**config.mk**
```make
export PLATFORM = ihp-sg13g2
export DESIGN_NAME = wb_stage_pipe_flat
export DESIGN_NICKNAME = d
export VERILOG_FILES = /design/src/rtl/wb_stage_if.sv /design/src/rtl/wb_stage_pipe.sv /design/src/flat_wrapper.sv
export SDC_FILE = /design/constraint.sdc
export NUM_CORES = 1
export LEC_CHECK = 0
export BUFFER_PORTS_ARGS = -buffer_cell sg13g2_buf_4
export CORE_ASPECT_RATIO = 0.6
export CORE_MARGIN = 20
export CORE_UTILIZATION = 45
export CTS_CLUSTER_DIAMETER = 120
export DETAILED_ROUTE_END_ITERATION = 6
export GPL_TIMING_DRIVEN = 0
export HOLD_SLACK_MARGIN = 0.1
export PLACE_DENSITY_LB_ADDON = 0.2
export SLEW_MARGIN = 20
export SYNTH_ARGS = -nofsm -noshare
export SYNTH_HDL_FRONTEND = slang
export SYNTH_SLANG_ARGS = --single-unit
```
**constraint.sdc**
```tcl
create_clock -name clk -period 1.79 [get_ports clk]
set_input_delay 0.0895 -clock clk [delete_from_list [all_inputs] [get_ports clk]]
set_output_delay 0.0895 -clock clk [all_outputs]
set_load 0.01 [all_outputs]
```
**src/rtl/wb_stage_if.sv**
```systemverilog
// Handshake and register-file bundle between the MEM stage and the write-back stage.
// The MEM side uses the master modport and the write-back stage uses the slave modport.
interface wb_stage_if #(
    parameter int REG_ADDR_W = 5
);
    logic                  mem_valid_i;
    logic                  mem_ready_o;
    logic                  flush_i;
    logic [REG_ADDR_W-1:0] rd_i;
    logic                  wb_reg_wr_i;
    logic                  wb_mem_sel_i;
    logic [2:0]            ld_funct3_i;
    logic [1:0]            ld_off_i;
    logic [31:0]           alu_i;
    logic [31:0]           d_mem_i;
    logic                  d_mem_valid_i;
    logic                  rf_we_o;
    logic [REG_ADDR_W-1:0] rf_rd_o;
    logic [31:0]           rf_data_o;
    logic                  misalign_o;
    logic                  ld_timeout_o;
    logic                  retire_o;

    modport master (
        output mem_valid_i, flush_i, rd_i, wb_reg_wr_i, wb_mem_sel_i,
               ld_funct3_i, ld_off_i, alu_i, d_mem_i, d_mem_valid_i,
        input  mem_ready_o, rf_we_o, rf_rd_o, rf_data_o, misalign_o,
               ld_timeout_o, retire_o
    );

    modport slave (
        input  mem_valid_i, flush_i, rd_i, wb_reg_wr_i, wb_mem_sel_i,
               ld_funct3_i, ld_off_i, alu_i, d_mem_i, d_mem_valid_i,
        output mem_ready_o, rf_we_o, rf_rd_o, rf_data_o, misalign_o,
               ld_timeout_o, retire_o
    );
endinterface

```
**src/rtl/wb_stage_pipe.sv**
```systemverilog
// RV32I write-back stage: waits for load data, extracts/extends it, drives the RF write port.
// Optional retire counter (instret_o) is built when WB_RETIRE_CNT_EN is defined.
//
// state     | meaning
// S_IDLE    | ready for a new instruction; completes non-loads and same-cycle loads
// S_WAIT_LD | holding an accepted load until data arrives, a flush, or the timeout
module wb_stage_pipe #(
    parameter int REG_ADDR_W = 5,
    parameter int LD_TIMEOUT = 15,
    parameter int CNT_W      = 32
) (
    input  logic             clk,
    input  logic             rst,
    wb_stage_if.slave        wb
`ifdef WB_RETIRE_CNT_EN
    ,
    output logic [CNT_W-1:0] instret_o
`endif
);
    typedef enum logic [0:0] {S_IDLE, S_WAIT_LD} state_t;

    localparam logic [7:0] TO_LIM = 8'(LD_TIMEOUT);

    state_t                state_q;
    logic [7:0]            cnt_q;
    logic [REG_ADDR_W-1:0] ld_rd_q;
    logic                  ld_wr_q;
    logic [2:0]            ld_f3_q;
    logic [1:0]            ld_off_q;

    logic                  ready_q;
    logic                  rf_we_q;
    logic [REG_ADDR_W-1:0] rf_rd_q;
    logic [31:0]           rf_data_q;
    logic                  misalign_q;
    logic                  timeout_q;
    logic                  retire_q;

    logic                  in_wait;
    logic [REG_ADDR_W-1:0] sel_rd;
    logic                  sel_wr;
    logic                  sel_load;
    logic [2:0]            sel_f3;
    logic [1:0]            sel_off;
    logic [31:0]           res_data;
    logic                  res_mis;
    logic                  res_we;
    logic                  accept;
    logic                  done;

    function automatic logic [31:0] ld_extract(input logic [2:0]  f3,
                                               input logic [1:0]  off,
                                               input logic [31:0] w);
        logic [7:0]  b;
        logic [15:0] h;
        b = w[{off, 3'b000} +: 8];
        h = off[1] ? w[31:16] : w[15:0];
        case (f3)
            3'b000:  ld_extract = {{24{b[7]}}, b};
            3'b100:  ld_extract = {24'd0, b};
            3'b001:  ld_extract = {{16{h[15]}}, h};
            3'b101:  ld_extract = {16'd0, h};
            default: ld_extract = w;
        endcase
    endfunction

    // Completion source is the latched load while waiting, otherwise the live MEM inputs.
    always_comb begin
        in_wait  = (state_q == S_WAIT_LD);
        sel_rd   = in_wait ? ld_rd_q  : wb.rd_i;
        sel_wr   = in_wait ? ld_wr_q  : wb.wb_reg_wr_i;
        sel_f3   = in_wait ? ld_f3_q  : wb.ld_funct3_i;
        sel_off  = in_wait ? ld_off_q : wb.ld_off_i;
        sel_load = in_wait | wb.wb_mem_sel_i;
        res_mis  = sel_load & ((((sel_f3 == 3'b001) | (sel_f3 == 3'b101)) & sel_off[0]) |
                               ((sel_f3 == 3'b010) & (sel_off != 2'b00)));
        res_data = sel_load ? ld_extract(sel_f3, sel_off, wb.d_mem_i) : wb.alu_i;
        res_we   = sel_wr & (sel_rd != '0) & ~res_mis;
        accept   = ~in_wait & wb.mem_valid_i & ~wb.flush_i;
        done     = (accept & (~wb.wb_mem_sel_i | wb.d_mem_valid_i)) |
                   (in_wait & ~wb.flush_i & wb.d_mem_valid_i);
    end

    always_ff @(posedge clk or posedge rst) begin
        if (rst) begin
            state_q    <= S_IDLE;
            cnt_q      <= 8'd0;
            ld_rd_q    <= '0;
            ld_wr_q    <= 1'b0;
            ld_f3_q    <= 3'b000;
            ld_off_q   <= 2'b00;
            ready_q    <= 1'b1;
            rf_we_q    <= 1'b0;
            rf_rd_q    <= '0;
            rf_data_q  <= 32'd0;
            misalign_q <= 1'b0;
            timeout_q  <= 1'b0;
            retire_q   <= 1'b0;
        end else begin
            rf_we_q    <= 1'b0;
            misalign_q <= 1'b0;
            timeout_q  <= 1'b0;
            retire_q   <= 1'b0;
            if (done) begin
                rf_we_q    <= res_we;
                rf_rd_q    <= sel_rd;
                rf_data_q  <= res_data;
                misalign_q <= res_mis;
                retire_q   <= ~res_mis;
            end
            case (state_q)
                S_IDLE: begin
                    if (accept && wb.wb_mem_sel_i && !wb.d_mem_valid_i) begin
                        state_q  <= S_WAIT_LD;
                        ready_q  <= 1'b0;
                        cnt_q    <= 8'd0;
                        ld_rd_q  <= wb.rd_i;
                        ld_wr_q  <= wb.wb_reg_wr_i;
                        ld_f3_q  <= wb.ld_funct3_i;
                        ld_off_q <= wb.ld_off_i;
                    end
                end
                S_WAIT_LD: begin
                    if (wb.flush_i || wb.d_mem_valid_i) begin
                        state_q <= S_IDLE;
                        ready_q <= 1'b1;
                    end else if (cnt_q + 8'd1 == TO_LIM) begin
                        state_q   <= S_IDLE;
                        ready_q   <= 1'b1;
                        timeout_q <= 1'b1;
                    end else begin
                        cnt_q <= cnt_q + 8'd1;
                    end
                end
                default: begin
                    state_q <= S_IDLE;
                    ready_q <= 1'b1;
                end
            endcase
        end
    end

    assign wb.mem_ready_o  = ready_q;
    assign wb.rf_we_o      = rf_we_q;
    assign wb.rf_rd_o      = rf_rd_q;
    assign wb.rf_data_o    = rf_data_q;
    assign wb.misalign_o   = misalign_q;
    assign wb.ld_timeout_o = timeout_q;
    assign wb.retire_o     = retire_q;

`ifdef WB_RETIRE_CNT_EN
    logic [CNT_W-1:0] instret_q;

    always_ff @(posedge clk or posedge rst) begin
        if (rst) begin
            instret_q <= '0;
        end else if (done && !res_mis) begin
            instret_q <= instret_q + CNT_W'(1);
        end
    end

    assign instret_o = instret_q;
`endif
endmodule

```
**src/flat_wrapper.sv**
```systemverilog
// flat-port wrapper written by rule: the top's interface ports become plain ports
module wb_stage_pipe_flat 
#(
    parameter int REG_ADDR_W = 5,
    parameter int LD_TIMEOUT = 15,
    parameter int CNT_W      = 32
)
  (clk, rst, wb_mem_valid_i, wb_flush_i, wb_rd_i, wb_wb_reg_wr_i, wb_wb_mem_sel_i, wb_ld_funct3_i, wb_ld_off_i, wb_alu_i, wb_d_mem_i, wb_d_mem_valid_i, wb_mem_ready_o, wb_rf_we_o, wb_rf_rd_o, wb_rf_data_o, wb_misalign_o, wb_ld_timeout_o, wb_retire_o);
  wb_stage_if #(.REG_ADDR_W(REG_ADDR_W)) wb_i ();
  input  logic clk;
  input  logic rst;
  input wire logic [$bits(wb_i.mem_valid_i)-1:0] wb_mem_valid_i;
  input wire logic [$bits(wb_i.flush_i)-1:0] wb_flush_i;
  input wire logic [$bits(wb_i.rd_i)-1:0] wb_rd_i;
  input wire logic [$bits(wb_i.wb_reg_wr_i)-1:0] wb_wb_reg_wr_i;
  input wire logic [$bits(wb_i.wb_mem_sel_i)-1:0] wb_wb_mem_sel_i;
  input wire logic [$bits(wb_i.ld_funct3_i)-1:0] wb_ld_funct3_i;
  input wire logic [$bits(wb_i.ld_off_i)-1:0] wb_ld_off_i;
  input wire logic [$bits(wb_i.alu_i)-1:0] wb_alu_i;
  input wire logic [$bits(wb_i.d_mem_i)-1:0] wb_d_mem_i;
  input wire logic [$bits(wb_i.d_mem_valid_i)-1:0] wb_d_mem_valid_i;
  output wire logic [$bits(wb_i.mem_ready_o)-1:0] wb_mem_ready_o;
  output wire logic [$bits(wb_i.rf_we_o)-1:0] wb_rf_we_o;
  output wire logic [$bits(wb_i.rf_rd_o)-1:0] wb_rf_rd_o;
  output wire logic [$bits(wb_i.rf_data_o)-1:0] wb_rf_data_o;
  output wire logic [$bits(wb_i.misalign_o)-1:0] wb_misalign_o;
  output wire logic [$bits(wb_i.ld_timeout_o)-1:0] wb_ld_timeout_o;
  output wire logic [$bits(wb_i.retire_o)-1:0] wb_retire_o;
  assign wb_i.mem_valid_i = wb_mem_valid_i;
  assign wb_i.flush_i = wb_flush_i;
  assign wb_i.rd_i = wb_rd_i;
  assign wb_i.wb_reg_wr_i = wb_wb_reg_wr_i;
  assign wb_i.wb_mem_sel_i = wb_wb_mem_sel_i;
  assign wb_i.ld_funct3_i = wb_ld_funct3_i;
  assign wb_i.ld_off_i = wb_ld_off_i;
  assign wb_i.alu_i = wb_alu_i;
  assign wb_i.d_mem_i = wb_d_mem_i;
  assign wb_i.d_mem_valid_i = wb_d_mem_valid_i;
  assign wb_mem_ready_o = wb_i.mem_ready_o;
  assign wb_rf_we_o = wb_i.rf_we_o;
  assign wb_rf_rd_o = wb_i.rf_rd_o;
  assign wb_rf_data_o = wb_i.rf_data_o;
  assign wb_misalign_o = wb_i.misalign_o;
  assign wb_ld_timeout_o = wb_i.ld_timeout_o;
  assign wb_retire_o = wb_i.retire_o;
  wb_stage_pipe #(.REG_ADDR_W(REG_ADDR_W), .LD_TIMEOUT(LD_TIMEOUT), .CNT_W(CNT_W)) u_core (.clk(clk), .rst(rst), .wb(wb_i));
endmodule
```
Yosys cells after proc, flatten, opt, wreduce, memory -nomap -nowiden
Cells that the tools add are included.

Register bits after elaboration: 62. Bits of input ports: 81. Output and inout bits: 42. Word-level logic and storage cells: 78.

Equal/unequal tests: 9. Multiplexer cells: 25. Add/sub/neg operators: 1. Bitwise operators: 19. Reduce and logical (&&, ||, !) cells: 10. Shift operators: 1.

Operators by type and width (count): 32-bit case mux with 4 select lines (1); 32-bit 2-to-1 mux (1); 32-bit by 6-bit indexed part select with 8-bit output (1); 8-bit 2-to-1 mux (3); 16-bit 2-to-1 mux (1); 8-bit case mux with 2 select lines (1); 1-bit 2-to-1 mux (13); 1-bit bitwise AND (10); 8-bit by 1-bit adder with 8-bit output (second input constant) (1); 8-bit by 4-bit equality test with 1-bit output (second input constant) (1); 3-bit equality test (second input constant) (2); 2-bit != test (second input constant) (3); 5-bit 2-to-1 mux (1); 1-bit bitwise OR (5); 5-bit nonzero test (1); 1-bit NOT (4); 1-bit case mux with 2 select lines (2); 2-bit AND reduction (2); 3-bit by 1-bit equality test with 1-bit output (second input constant) (1); 3-bit by 2-bit equality test with 1-bit output (second input constant) (1); 3-bit zero test (1); 3-bit 2-to-1 mux (1); 3-bit != test (second input constant) (1); 3-bit AND reduction (1); other kinds (5) (6).

Longest topological paths before layout
Gate-level depths: netlist of run 1.

Word-level depth: 9. Gate-level depth with buffers: 10. Depth with buffers taken out: 6.

Worst setup path before layout of run 1
No wires, ideal clock.

Path type: register to register. Start: register u_core.state_q, in the netlist u_core.in_wait. End: register u_core.rf_data_q[10], in the netlist u_core.wb.rf_data_o[10]. Arrival: 0.977 ns. Setup slack: 0.677 ns. Required time: 1.654 ns. Setup time: 0.136 ns. Period minus slack after synthesis: 1.113 ns. Cell stages (with the launch flop): 9. Path buffers: 2. Path through: dfrbpq_1 > buf_16 > and2_1 > a22oi_1 > nand2b_2 > nand2_2 > a221oi_1 > buf_4 > a221oi_1.

Cells in the longest elaborated chain, start to end: 5. Elaborated cells between the ends (all ways): 18. Classes of those cells: eq/ne (3); shift (1); mux (5); bitwise (8); reduce/logical (1).

Ends and longest elaborated chain: start, declared (line wb_stage_pipe.sv:24) `state_t state_q;`; start signal, assigned (line wb_stage_pipe.sv:86) `state_q <= S_IDLE;`; start signal, assigned (line wb_stage_pipe.sv:114) `state_q <= S_WAIT_LD;`; start signal, assigned (line wb_stage_pipe.sv:125) `state_q <= S_IDLE;`; branches (longest 5 deep; another with 32-bit by 6-bit indexed part select with 8-bit output); end signal, assigned (line wb_stage_pipe.sv:107) `rf_data_q <= res_data;`; end, declared (line wb_stage_pipe.sv:34) `logic [31:0] rf_data_q;`.

Several ways; the timed one is not identified. A chain may end at the register's enable or synchronous reset.

Final worst setup path of run 1
Start: register u_core.state_q, in the netlist u_core.in_wait. End: register u_core.rf_data_q[19], in the netlist u_core.wb.rf_data_o[19].

Same word-level chain as after synthesis.

==> results of run 1 <==
## logic make-up (layout without fill, tap and decap cells)
family / count (synthesis) / count (layout)
muxes: 18 / 18
and+or+nand+nor: 137 / 137
DFF: 62 / 62
buffers and inverters: 56 / 303
AOI/OAI and AO/OA: 150 / 150
## synthesized netlist by cell type (all sizes together)
cell | n | area share, %
o21ai | 64 | 8.7
dfrbpq | 62 | 46
nand2 | 40 | 4.4
a21oi | 36 | 5.1
buf | 32 | 5.9
a22oi | 29 | 4.7
inv | 24 | 2.0
nand2b | 20 | 3.0
a221oi | 19 | 4.2
and2 | 18 | 2.5
mux2 | 18 | 4.9
nor2 | 15 | 1.7
nor3 | 15 | 2.2
nand3 | 8 | 1.1
nor2b | 8 | 1.2
nor4 | 4 | 0.82
or2 | 4 | 0.55
a21o | 2 | 0.38
and4 | 2 | 0.44
nand3b | 1 | 0.19
nand4 | 1 | 0.16
or4 | 1 | 0.22
## per-stage QoR
| step | instances | setup slack (ns) | hold WS, ns | total power [uW] | setup TNS (ns) |
|---|---|---|---|---|---|
| after floorplan | 423 | 0.405 | 0.185 | 2610 | 0 |
| after global placement | 545 | -0.102 | 0.275 | 3040 | -4.90 |
| after detailed placement | 579 | -0.264 | 0.281 | 3080 | -3.57 |
| after CTS | 669 | 0.0242 | 0.100 | 5050 | 0 |
| after global routing | 670 | 0.0102 | 0.109 | 5210 | 0 |
| final | 670 | 0.0799 | 0.115 | 5070 | 0 |
## worst paths after layout
path,end,from,depth (start not counted)
max,u_core.wb.rf_data_o[19],u_core.in_wait,13
min,u_core.wb.rf_data_o[15],wb_d_mem_i[15],3
min reg2reg,u_core.wb.rf_rd_o[0],u_core.wb.rf_rd_o[0],2
max reg2reg,u_core.wb.rf_data_o[19],u_core.in_wait,13
min in group asynchronous,u_core.ld_f3_q[2],rst,3
max in group asynchronous,u_core.wb.rf_data_o[12],rst,5
## flip-flops by register name (all words and copies together), names as in the netlist
register	count
u_core.cnt_q	8
u_core.in_wait	1
u_core.ld_f3_q	3
u_core.ld_off_q	2
u_core.ld_rd_q	5
u_core.ld_wr_q	1
u_core.wb.ld_timeout_o	1
u_core.wb.mem_ready_o	1
u_core.wb.misalign_o	1
u_core.wb.retire_o	1
u_core.wb.rf_data_o	32
u_core.wb.rf_rd_o	5
u_core.wb.rf_we_o	1
## power groups by stage
| stage | clock, uW | sequential, uW | combinational (uW) |
|---|---|---|---|
| global route | 1930 | 2290 | 993 |
| floorplan | 0 | 2280 | 327 |
| CTS | 1880 | 2260 | 907 |
| detailed placement | 0 | 2270 | 803 |
| finish | 1870 | 2270 | 932 |
| global placement | 0 | 2270 | 762 |
## layer usage
metal	vias to the layer above	routed length, microns
Metal4	2	1120
Metal5	-	8
Metal3	220	10300
Metal2	2051	10400
Metal1	2059	-
## tightest hold or removal path: stages
cell and delay, ns:
sg13g2_buf_4 0.07, sg13g2_a221oi_1 0.13, sg13g2_a221oi_1 0.09
## timing repair
item | 4_1_cts | 5_1_grt
endpoints found under the hold margin | 50 | 0
pin swaps | 2 | 1
setup buffers | 3 | 1
endpoints found under the setup margin | 30 | 28
hold buffers | 68 | 0
resized for setup | 2 | 5
## layout make-up
class                      count  area (sq um)  share of cell area (%)
clock inverter                 2          10.9                   0.103
sequential                    62          3040                    28.7
multi-input combinational    305          3090                    29.1
buffer                        32           390                    3.68
clock buffer                  17           749                    7.08
inverter                      24           132                    1.25
timing repair buffer         228          3180                    30.0
==> results.md, run 1 <==
Run status:
- The flow ran to the end, but the final reports show violations.
- The final reports fail on max-fanout violations.

Global routing:
- The total overflow left after global routing is 0.
- After global routing, the most crowded layer is Metal2.
- The initial antenna violation count is 0.
- For this run, global-route usage on Metal3 was measured as between 10% and 20%.
- In the global route stage, Metal2 resource usage came out at roughly a quarter.
- The number of global-route vias before repair is approximately 4.5k.
- The first global-routing pass estimated between 30000 and 40000 microns of wire.
- The Metal4 track demand over resource in global routing is less than 1%.
- Entering global routing, the biggest net connects 17 pins.
- Global routing used approximately 11% of the available tracks.

Place:
- The routability congestion estimate is 0.567.
- The cell area reported after detailed placement is a little under 9000 sq um.
- Summed over all nets, the half-perimeter wirelength after detailed placement is between 15000 and 20000 microns.
- The total of buffers placed on input and output ports is roughly 120.

Critical path:
- The critical path goes through buf_16 > buf_4 > buf_8 > buf_2 > nor2b_1 > a22oi_1 > nand2b_1 > o21ai_1 > buf_4 > buf_8 > buf_2 > a21oi_1 > a22oi_1.
- The largest fanout on the critical path is 8.
- On the worst path, the slowest cell contributes a delay of between 0.2 and 0.25 ns.
- The arrival time at the worst endpoint is ~1.9 ns.
- The minimum setup slack among reg-to-reg paths is approximately 0.08 ns.
- The worst setup path is launched from a register.
- STA classifies the critical path endpoint as a register.
- The required time of the critical path is 1.94 ns.
- The category of the critical setup timing path is reg -> reg.
- The critical path buffer and inverter count is 7.
- The largest individual stage delay along the critical path comes from the cell sg13g2_dfrbpq_2.
- The family with the most delay on the worst path is buffers and inverters.

Logic synthesis:
- The average instance in the mapped netlist occupies between 15 and 20 sq um.
- In this run, synthesis produced a sequential element count of 62.
- The share of the synthesized netlist area taken by xor and xnor gates is 0%.
- The proportion of synthesized area in mux cells is under 10%.
- Sequential cells were found to cover a little under half of the synthesized design area.
- After Yosys synthesis, and, or, nand and nor cells account for a little under a fifth of the synthesized area.
- The cell count after synthesis is approximately 420.
- For this run, the number of Yosys warnings is 1.
- Summing every instance area after synthesis gives between 6000 and 7000 sq um.
- The number of nets in the synthesized netlist is about 500.
- The unique cell type count in the Yosys netlist is 34.
- The fraction of the mapped netlist area in compound gates is 23.1%.
- After synthesis, the largest family of logic cells by area is compound AO/OA/AOI/OAI gates.

Routing:
- Summed over all layers, the routed wires come to ~22000 microns.
- The count of nets left with antenna violations once routing finished came out at 0.
- In this run, the number of DRC markers left after iteration 0 of detailed routing was approximately 260.
- The total number of vias is between 4k and 5k.
- In the routed design, unresolved DRC markers number 0.
- The first detailed-routing pass ran for 4 iterations.
- Dividing the detail-routed wire length by the instance count gives about 33 microns.
- The vias per cell is ~6.5.

Cells and area:
- The top cell types in the final layout, fill and taps aside, are 129 x sg13g2_buf_4, 68 x sg13g2_dlygate4sd3_1, 64 x sg13g2_o21ai_1.
- The fill cell instance count of the final layout is 558.
- The count of nets after finishing is 751.
- The total non-filler cell area in the finished layout is about 11000 sq um.
- From synthesis to final layout, the design area changed by 59.4%.
- The utilization of the core after routing is about three quarters.
- Leaving out fill and tap cells, the most frequent cell in the layout is sg13g2_buf_4.
- In the final layout, the share of cells above drive strength 1 is a little over a quarter.
- The antenna diode count is 0.

Floorplanning:
- The die outline area is between 20000 and 30000 sq um.
- For this design the top-level I/O count stands at ~120.
- After floorplanning, the core was divided into 24 placement rows.
- The width of the die is roughly 200 microns.
- The starting density of the core is 46.8%.
- In this run the standard cell core region covers ~14000 sq um.
- The design received a total of 0 well taps at floorplan.
- The height of the die is roughly 130 microns.

STA:
- Counting I/O delays and the setup requirement, the final critical path takes ~1.7 ns.
- The number of max-fanout violations in the final report is 1.
- Setup repair after global routing left no endpoint under its margin.
- For this run, the top clock speed supported by timing is slightly below 600 MHz.
- The number of endpoints failing setup at the final stage is 0.
- The number of hold violations in the final report is 0.
- For the pin with the worst max-slew slack, the measured transition is around 0.26 ns.
- Clock skew on the completed layout was measured at about 0.016 ns.
- The final critical-path share of the clock period is around 96%.
- The number of max-slew violations in the final report is 0.
- The relative slew slack is between 80% and 90%.

Clocking:
- After clock tree synthesis, the clock-pin slew on the worst setup and hold paths is approximately 0.030 ns.
- The number of buffers between clock root and the deepest sink is 2.
- The source-to-sink clock delay at the later pin of the worst-skew pair is around 0.30 ns.
- In this run, CTS created clock tree buffers numbering 17.
- The clock tree root driver cell is sg13g2_buf_8.
- The CTS sink count is 62.
- TritonCTS built the clock tree.
- The clock tree synthesis step divided the H-tree into 4 levels.

Power:
- The analysis attributes to cell leakage a power of approximately 0.35 uW.
- The reported net switching power is between 1000 and 1500 uW.
- Cell internal power was estimated by the tool at about 4000 uW.
- The part of the power in registers is about 45%.
- The clock network accounts for 36.8% of the total power.
- The part of the power in combinational logic is a little under a fifth.
- The cell area power density is 479 nW/um^2.
- The proportion of total power due to net switching is between 20% and 30%.
- The worst supply voltage drop on vdd is 8160 uV.

Worst hold path:
- The worst hold path class is in -> reg.

Job:
- The tool flagged a number of max-cap violations equal to 0.
Power figures use the tool's default switching activity.
==> run 2: changes to the inputs <==
--- a/config.mk
+++ b/config.mk
@@ -6,9 +6,11 @@
 export NUM_CORES = 1
 export LEC_CHECK = 0
 export BUFFER_PORTS_ARGS = -buffer_cell sg13g2_buf_4
+export CELL_PAD_IN_SITES_DETAIL_PLACEMENT = 1
+export CELL_PAD_IN_SITES_GLOBAL_PLACEMENT = 2
 export CORE_ASPECT_RATIO = 0.6
 export CORE_MARGIN = 20
-export CORE_UTILIZATION = 45
+export CORE_UTILIZATION = 36
 export CTS_CLUSTER_DIAMETER = 120
 export DETAILED_ROUTE_END_ITERATION = 6
 export GPL_TIMING_DRIVEN = 0
==> constraint.sdc (replaced) <==
create_clock -name clk -period 2.2 [get_ports clk]
set_input_delay 0.11 -clock clk [delete_from_list [all_inputs] [get_ports clk]]
set_output_delay 0.11 -clock clk [all_outputs]
set_load 0.01 [all_outputs]
==> results.md, run 2 (synthesis results as in run 1) <==
Run status:
- The run finished, with violations left.
- The checks that failed: max-fanout violations.

Routing:
- The DRC violation count after routing is 0 (unchanged).
- The sum of routed wire length over all layers is 23100 microns (+5.4%).
- The DRC marker count from the first detailed-route iteration is 302 (+14%).
- The remaining number of nets flagged by the antenna check after routing came to 0 (unchanged).
- The detailed-routing iteration count for the pre-antenna-repair pass is 4 (unchanged).
- The vias per cell is 6.19 (-4.2%).
- The total number of vias is 4093 (-5.5%).
- The wire length per cell was 34.9 microns (+6.8%).

Global routing:
- The initial antenna violation count is 0 (unchanged).
- The Metal4 track demand over resource in global routing is 0.419% (+0.11 points).
- The pin count of the biggest net entering global routing is 17 (unchanged).
- The layer flagged by global routing as most heavily used is Metal2.
- The Metal3 track demand over resource was 17.7% (-0.95 points).
- The Metal2 layer usage reported by global route is 22.1% (-4.3 points).
- The total congestion overflow is 0 (unchanged).
- The number of global-route vias before repair is 4662 (+4.4%).
- The global routing usage summed across all routing layers is 9.95% (-1.1 points).
- The global-route wire length before repair is 34400 microns (+4.8%).

Worst hold path:
- The tightest min-delay check is of the in -> reg type.

STA:
- The shortest clock period the worst path allows after layout came to 2.04 ns (+0.329 ns).
- The number of endpoints failing setup at the final stage is 0 (unchanged).
- The relative slew slack is 81.6% (-7.8 points).
- Setup repair after global routing left no endpoint under its margin.
- The sum of negative setup slack came to 0 ns (unchanged).
- The number of hold violations in the final report is 0 (unchanged).
- The actual slew at the worst max-slew pin is 0.460 ns (+0.196 ns).
- The number of max-fanout violations in the final report came to 1 (unchanged).
- The number of max-slew violations in the final report is 0 (unchanged).
- The maximum clock rate is 490 MHz (-16%).
- The setup skew after layout is 0.00408 ns (-0.0118 ns).
- The final critical-path share of the clock period is 92.7% (-2.8 points).

Cells and area:
- In the layout the commonest cells are 127 x sg13g2_buf_4, 64 x sg13g2_o21ai_1, 62 x sg13g2_dlygate4sd3_1, 62 x sg13g2_dfrbpq_1, 46 x sg13g2_buf_1.
- The area growth from synthesis to layout is 57.2%.
- The count of nets after finishing is 742 (-1.2%).
- The total non-filler cell area in the finished layout is 10400 sq um (-1.4%).
- The number of flip-flops under the largest register name is 32 (unchanged).
- The antenna diode count is 0 (unchanged).
- The fill cell instance count of the final layout is 1161 (+110%).
- The share of final-layout standard cells stronger than drive strength 1 is 26.2% (-0.84 points).
- The final standard cell count with taps included and fillers excluded was 661 (-1.3%).
- The library cell used most frequently in the layout, excluding fill and tap cells, is sg13g2_buf_4.

Critical path:
- The critical path goes through buf_16 > buf_2 > buf_8 > buf_1 > buf_8 > buf_1 > nor2_1 > o21ai_1 > o21ai_1 > a21oi_1 > a22oi_1.
- The critical path is of the reg -> reg type.
- The required time of the critical path is 2.35 ns (+0.41 ns).
- The library cell contributing the largest single delay on the critical path is sg13g2_o21ai_1.
- STA classifies the critical path endpoint as a register.
- The kind of launch point of the worst setup path is a register.
- The longest individual stage delay on the worst path was 0.38 ns (+0.17 ns).
- The critical path buffer and inverter count is 6 (-1).
- The arrival time at the worst endpoint is 2.19 ns (+0.33 ns).
- The largest fanout on the critical path is 8 (unchanged).
- Broken down by cell family, the worst path's largest delay share belongs to buffers and inverters.

Power:
- The worst supply voltage drop on vdd is 8280 uV (+1.5%).
- The cell area power density is 393 nW/um^2 (-18%).
- The leakage power is 0.503 uW (+44%).

Place:
- The cell area reported after detailed placement was 8670 sq um (about the same).
- The final HPWL from detailed placement came to 17700 microns (+12%).
- The cell count after placement is 580 (+0.17%).
- The total of buffers placed on input and output ports is 122 (unchanged).
- The routability congestion estimate is 0.530 (-6.5%).

Clocking:
- The number of setup buffers added after CTS is 0 (-3).
- The level count of the clock H-tree was 4 (unchanged).
- The clock-pin slew on the worst setup and hold paths was 0.03 ns (about the same).
- TritonCTS built the clock tree.
- The CTS sink count is 62 (unchanged).
- The number of clock buffers inserted by TritonCTS is 17 (unchanged).
- The number of buffers between clock root and the deepest sink is 2 (unchanged).
- The source-to-sink clock delay at the later pin of the worst-skew pair is 0.29 ns (about the same).
- CTS placed an instance of sg13g2_buf_8 at the clock tree root.

Floorplanning:
- The I/O pin total is 123 (unchanged).
- The die outline area is 31300 sq um (+18%).
- The core area was 17900 sq um (+26%).
- The starting density of the core is 37.2% (-9.6 points).
- The well tap count is 0 (unchanged).
- The width of the die is 215 microns (+9.4%).
- The height of the die came to 145 microns (+8.3%).
- The number of rows created at floorplan is 27 (+13%).

Job:
- The number of maximum-capacitance violations is 0 (unchanged).
## run 2: cell type report
type,count,area (sq um),area share [%]
multi-input combinational,305,3090,29.5
timing repair buffer,219,3040,29.1
sequential,62,3040,29.1
clock buffer,17,749,7.17
buffer,32,390,3.73
inverter,24,132,1.27
clock inverter,2,10.9,0.104
## run 2: what timing repair did
action | 4_1_cts | 5_1_grt
hold buffers | 62 | 0
endpoints found under the setup margin | 0 | 8
hold endpoints to repair | 50 | 0
resized for setup | 0 | 1
## run 2: path summary, 6_finish.rpt
path	from	end	slack [ns]	cells past startpoint
min reg2reg	u_core.wb.rf_rd_o[3]	u_core.wb.rf_rd_o[3]	0.29	2
max reg2reg	u_core.in_wait	u_core.wb.rf_data_o[6]	0.16	11
min	wb_flush_i	u_core.wb.ld_timeout_o	0.12	4
max	u_core.in_wait	u_core.wb.rf_data_o[6]	0.16	11
min in group asynchronous	rst	u_core.cnt_q[7]	0.38	4
max in group asynchronous	rst	u_core.wb.rf_data_o[18]	1.26	6
## run 2: power breakdown
part	switching (uW)	internal (uW)
combinational	325	426
sequential	88.3	1760
clock	422	1090
## run 2: metrics by stage
stage	util [%]	power [uW]	worst slack [ns]	hold WS, ns
CTS	58.4	4120	0.128	0.101
finish	58.4	4110	0.161	0.117
global route	58.4	4260	0.0548	0.111
detailed placement	48.5	2510	0.123	0.282
floorplan	-	2120	0.795	0.206
global placement	47.1	2480	0.195	0.274
## run 2: worst min-delay path, delay by kind of cell
family | cells | cell delay [ns]
simple gates | 3 | 0.19
buf+inv | 1 | 0.08
## run 2: routing by layer
| layer | vias up | wire length (microns) |
|---|---|---|
| Metal3 | 60 | 11300 |
| Metal2 | 1993 | 11200 |
| Metal5 | - | 31 |
| Metal4 | 2 | 561 |
| Metal1 | 2038 | - |
==> run 3: changes to the inputs <==
--- a/config.mk
+++ b/config.mk
@@ -5,12 +5,13 @@
 export SDC_FILE = /design/constraint.sdc
 export NUM_CORES = 1
 export LEC_CHECK = 0
+export ABC_AREA = 1
 export BUFFER_PORTS_ARGS = -buffer_cell sg13g2_buf_4
 export CELL_PAD_IN_SITES_DETAIL_PLACEMENT = 1
 export CELL_PAD_IN_SITES_GLOBAL_PLACEMENT = 2
-export CORE_ASPECT_RATIO = 0.6
+export CORE_ASPECT_RATIO = 0.5
 export CORE_MARGIN = 20
-export CORE_UTILIZATION = 36
+export CORE_UTILIZATION = 29
 export CTS_CLUSTER_DIAMETER = 120
 export DETAILED_ROUTE_END_ITERATION = 6
 export GPL_TIMING_DRIVEN = 0
==> constraint.sdc (replaced) <==
create_clock -name clk -period 1.7 [get_ports clk]
set_input_delay 0.085 -clock clk [delete_from_list [all_inputs] [get_ports clk]]
set_output_delay 0.085 -clock clk [all_outputs]
set_load 0.01 [all_outputs]
==> results.md, run 3 <==
STA:
- The number of max-fanout violations in the final report came to 1 (unchanged).
- Setup repair after global routing left no endpoint under its margin.
- The number of endpoints failing setup at the final stage is 0 (unchanged).
- The maximum clock rate is 628 MHz (+28%).
- The actual slew at the worst max-slew pin is 0.313 ns (-0.147 ns).
- The shortest clock period the worst path allows after layout is 1.59 ns (-0.448 ns).
- The final critical-path share of the clock period came to 93.6% (+0.92 points).
- The number of max-slew violations in the final report was 0 (unchanged).
- The number of hold violations in the final report was 0 (unchanged).
- The relative slew slack is 87.5% (+5.9 points).
- The worst-case hold slack is 0.118 ns (+0.000557 ns).
- The setup skew after layout is 0.00728 ns (+0.00321 ns).

Floorplanning:
- The starting density of the core came to 29.9% (-7.3 points).
- The I/O pin total came to 123 (unchanged).
- The die outline area was 38400 sq um (+23%).
- The width of the die is 258 microns (+20%).
- The core area is 23000 sq um (+29%).
- The height of the die is 149 microns (+2.5%).
- The number of rows created at floorplan is 28 (+3.7%).
- The well tap count is 0 (unchanged).

Worst hold path:
- For hold timing, the worst endpoint is u_core.wb.rf_data_o[7].
- The instance count along the most critical hold path is 4 (unchanged).
- In this run the most critical hold path is launched from wb_alu_i[7].
- The tightest min-delay check is of the in -> reg type.

Global routing:
- The global routing usage summed across all routing layers is 7.44% (-2.5 points).
- The pin count of the biggest net entering global routing was 17 (unchanged).
- The total congestion overflow is 0 (unchanged).
- The initial antenna violation count is 0 (unchanged).
- The number of global-route vias before repair was 4487 (-3.8%).
- The global-route wire length before repair came to 32000 microns (-7.2%).

Critical path:
- The reg-to-reg endpoint is u_core.wb.rf_data_o[13].
- The critical path buffer and inverter count is 6 (unchanged).
- The start of the worst register-to-register path is u_core.in_wait.
- The largest fanout on the critical path was 8 (unchanged).
- The most frequent cell on the critical path is sg13g2_buf_1.
- The required time of the critical path came to 1.88 ns (-0.47 ns).
- The minimum setup slack among reg-to-reg paths is 0.11 ns (-0.05 ns).
- The category of the critical setup timing path is reg -> reg.
- The library cell contributing the largest single delay on the critical path is sg13g2_dfrbpq_2.
- The depth of the critical timing path with buffers and inverters included is 12 (+1).
- Walking the worst path, the cells encountered are buf_8 > buf_8 > o21ai_1 > buf_2 > buf_1 > buf_1 > buf_1 > o21ai_1 > a22oi_1 > nand3_1 > nand2b_1 > nand2_1.
- The path depth of the worst reg2reg path is 12 (+1).
- STA classifies the critical path startpoint as a register.
- The arrival time at the worst endpoint is 1.77 ns (-0.42 ns).
- The longest individual stage delay on the worst path was 0.20 ns (-0.18 ns).
- The family with the most delay on the worst path is buffers and inverters.
- The worst setup path is captured at a register.

Routing:
- The vias per cell is 5.45 (-12%).
- The total number of vias is 4144 (+1.2%).
- The DRC violation count after routing is 0 (unchanged).
- The DRC marker count from the first detailed-route iteration is 127 (-58%).
- The detailed-routing iteration count for the pre-antenna-repair pass is 4 (unchanged).
- The sum of routed wire length over all layers is 21500 microns (-6.7%).
- The wire length per cell is 28.2 microns (-19%).
- The remaining number of nets flagged by the antenna check after routing is 0 (unchanged).

Clocking:
- The CTS sink count is 62 (unchanged).
- The number of buffers between clock root and the deepest sink is 2 (unchanged).
- The source-to-sink clock delay at the later pin of the worst-skew pair is 0.30 ns (about the same).
- The level count of the clock H-tree is 4 (unchanged).
- The clock tree from TritonCTS is built.
- The clock-pin slew on the worst setup and hold paths is 0.03 ns (about the same).
- CTS placed an instance of sg13g2_buf_8 at the clock tree root.
- The number of clock buffers inserted by TritonCTS is 17 (unchanged).

Logic synthesis:
- The count of warnings emitted by yosys is 1 (unchanged).
- Ranked by instance count, the synthesized netlist is headed by 143 x sg13g2_nand2_1, 67 x sg13g2_o21ai_1, 62 x sg13g2_dfrbpq_1.
- The synthesized net count came to 594 (+18%).
- The count of state elements after synthesis came to 62 (unchanged).
- The top flip-flop cell by instance count after synthesis is sg13g2_dfrbpq_1.
- The share of the yosys chip area belonging to registers is 44.1% (-1.6 points).
- By area the synthesized netlist is led by sg13g2_dfrbpq_1 44%, sg13g2_nand2_1 15%, sg13g2_o21ai_1 8.8%.
- The share of the synthesized area in the top cell type is 44.1% (-1.6 points).
- The post-synthesis cell area was 6880 sq um (+3.5%).
- The mean instance size in the synthesized netlist is 13.4 sq um (-15%).
- The synthesized design spends more area on one cell type than any other, namely sg13g2_dfrbpq_1.
- The cell count after synthesis was 513 (+21%).
- Among all cell types in the netlist, the one instantiated most often is sg13g2_nand2_1.
- The unique cell type count in the Yosys netlist is 28 (-18%).

Place:
- The total of buffers placed on input and output ports is 122 (unchanged).
- The routability congestion estimate came to 0.477 (-10%).
- The final HPWL from detailed placement is 17200 microns (-3.0%).

Cells and area:
- The library cell used most frequently in the layout, excluding fill and tap cells, is sg13g2_nand2_1.
- The share of final-layout standard cells stronger than drive strength 1 came to 24.2% (-2.0 points).
- The count of nets after finishing is 842 (+13%).
- The fill cell instance count of the final layout is 1605 (+38%).
- In the layout the commonest cells are 142 x sg13g2_nand2_1, 130 x sg13g2_buf_4, 67 x sg13g2_o21ai_1.
- The number of flip-flops under the largest register name is 32 (unchanged).
- The antenna diode count was 0 (unchanged).
- Relative to the synthesized area, the layout overhead comes to 57.0%.

Run status:
- The final reports fail on max-fanout violations.
- The run finished, with violations left.

Power:
- The leakage power is 0.791 uW (+57%).
- The cell area power density is 487 nW/um^2 (+24%).
- The total design power is 5260 uW (+28%).
- The worst supply voltage drop on vdd is 10200 uV (+23%).

Job:
- The number of maximum-capacitance violations came to 0 (unchanged).
## run 3: cell count changes after synthesis, moves of 5 or more
cell / previous run / this run
sg13g2_inv_1: 23 / 39
sg13g2_nand2_2: 1 / 6
sg13g2_mux2_1: 18 / 5
sg13g2_buf_1: 12 / 20
sg13g2_nand3_1: 8 / 46
sg13g2_and2_1: 18 / 1
sg13g2_a21oi_1: 34 / 26
sg13g2_a221oi_1: 19 / 0
sg13g2_nor2_1: 13 / 20
sg13g2_nor3_1: 14 / 8
sg13g2_a22oi_1: 29 / 10
sg13g2_nand2_1: 39 / 143
sg13g2_nand2b_1: 17 / 26
## run 3: per-layer routing
layer	GRT usage, %	routed length (microns)	up-vias	part of all wire, %
Metal5	0	0	-	0
Metal4	0	139	0	0.65
Metal3	11.5	8990	33	42
Metal1	-	-	2223	-
Metal2	19.2	12400	1888	58
## run 3: through the flow
stage / util (%) / cell area, sq um / setup slack [ns] / TNS (ns) / instances
after detailed placement: 39.0 / 8960 / -0.353 / -6.95 / 678
after global routing: 46.9 / 10800 / 0.0153 / 0 / 761
after global placement: 37.6 / 8650 / -0.291 / -17.02 / 635
final: 46.9 / 10800 / 0.109 / 0 / 761
after floorplan: - / 6880 / 0.320 / 0 / 513
after CTS: 46.1 / 10600 / 0.0133 / 0 / 749
## run 3: final cells by class
cell class	count	area (sq um)	share of cell area (%)
multi-input cells	375	3240	30.0
repair buffers	229	3140	29.0
flip-flops and latches	62	3040	28.1
clock buffers	17	749	6.94
plain buffers	35	405	3.74
inverters	41	227	2.10
clock inverters	2	10.9	0.101
## run 3: how the worst max path moves through the flow
stage                   startpoint                      end
floorplan                      rst          u_core.cnt_q[0]
global placement               rst   u_core.wb.rf_data_o[8]
detailed placement  u_core.in_wait  u_core.wb.rf_data_o[21]
CTS                 u_core.in_wait   u_core.wb.rf_data_o[9]
global route        u_core.in_wait  u_core.wb.rf_data_o[13]
finish              u_core.in_wait  u_core.wb.rf_data_o[13]
## run 3: worst register-to-register path: stages (launching register included)
cell and delay [ns]:
sg13g2_dfrbpq_2 0.20, sg13g2_buf_8 0.08, sg13g2_buf_8 0.08, sg13g2_o21ai_1 0.10
sg13g2_buf_2 0.13, sg13g2_buf_1 0.08, sg13g2_buf_1 0.09, sg13g2_buf_1 0.20
sg13g2_o21ai_1 0.13, sg13g2_a22oi_1 0.16, sg13g2_nand3_1 0.12, sg13g2_nand2b_1 0.06
sg13g2_nand2_1 0.04
## run 3: cells by family after synthesis
kind of cell	Yosys count	synth area share [%]
DFF	62	44.1
AOI/OAI and AO/OA	104	14.0
muxes	5	1.32
xor gates and xnor gates	2	0.422
buffers and inverters	76	8.89
and+or+nand+nor	264	31.2
## run 3: what timing repair did
item                                    in CTS  in global routing
pin swaps                                    0                  5
setup buffers                                0                 12
hold endpoints to repair                    46                  0
resized for setup                           15                 16
hold buffers                                52                  0
endpoints found under the setup margin      36                 27
## run 3: where the power goes
| group | switching (uW) | internal (uW) | total (uW) |
|---|---|---|---|
| sequential | 83.8 | 2280 | 2360 |
| combinational | 411 | 522 | 933 |
| clock | 559 | 1410 | 1970 |
| total | 1050 | 4210 | 5260 |
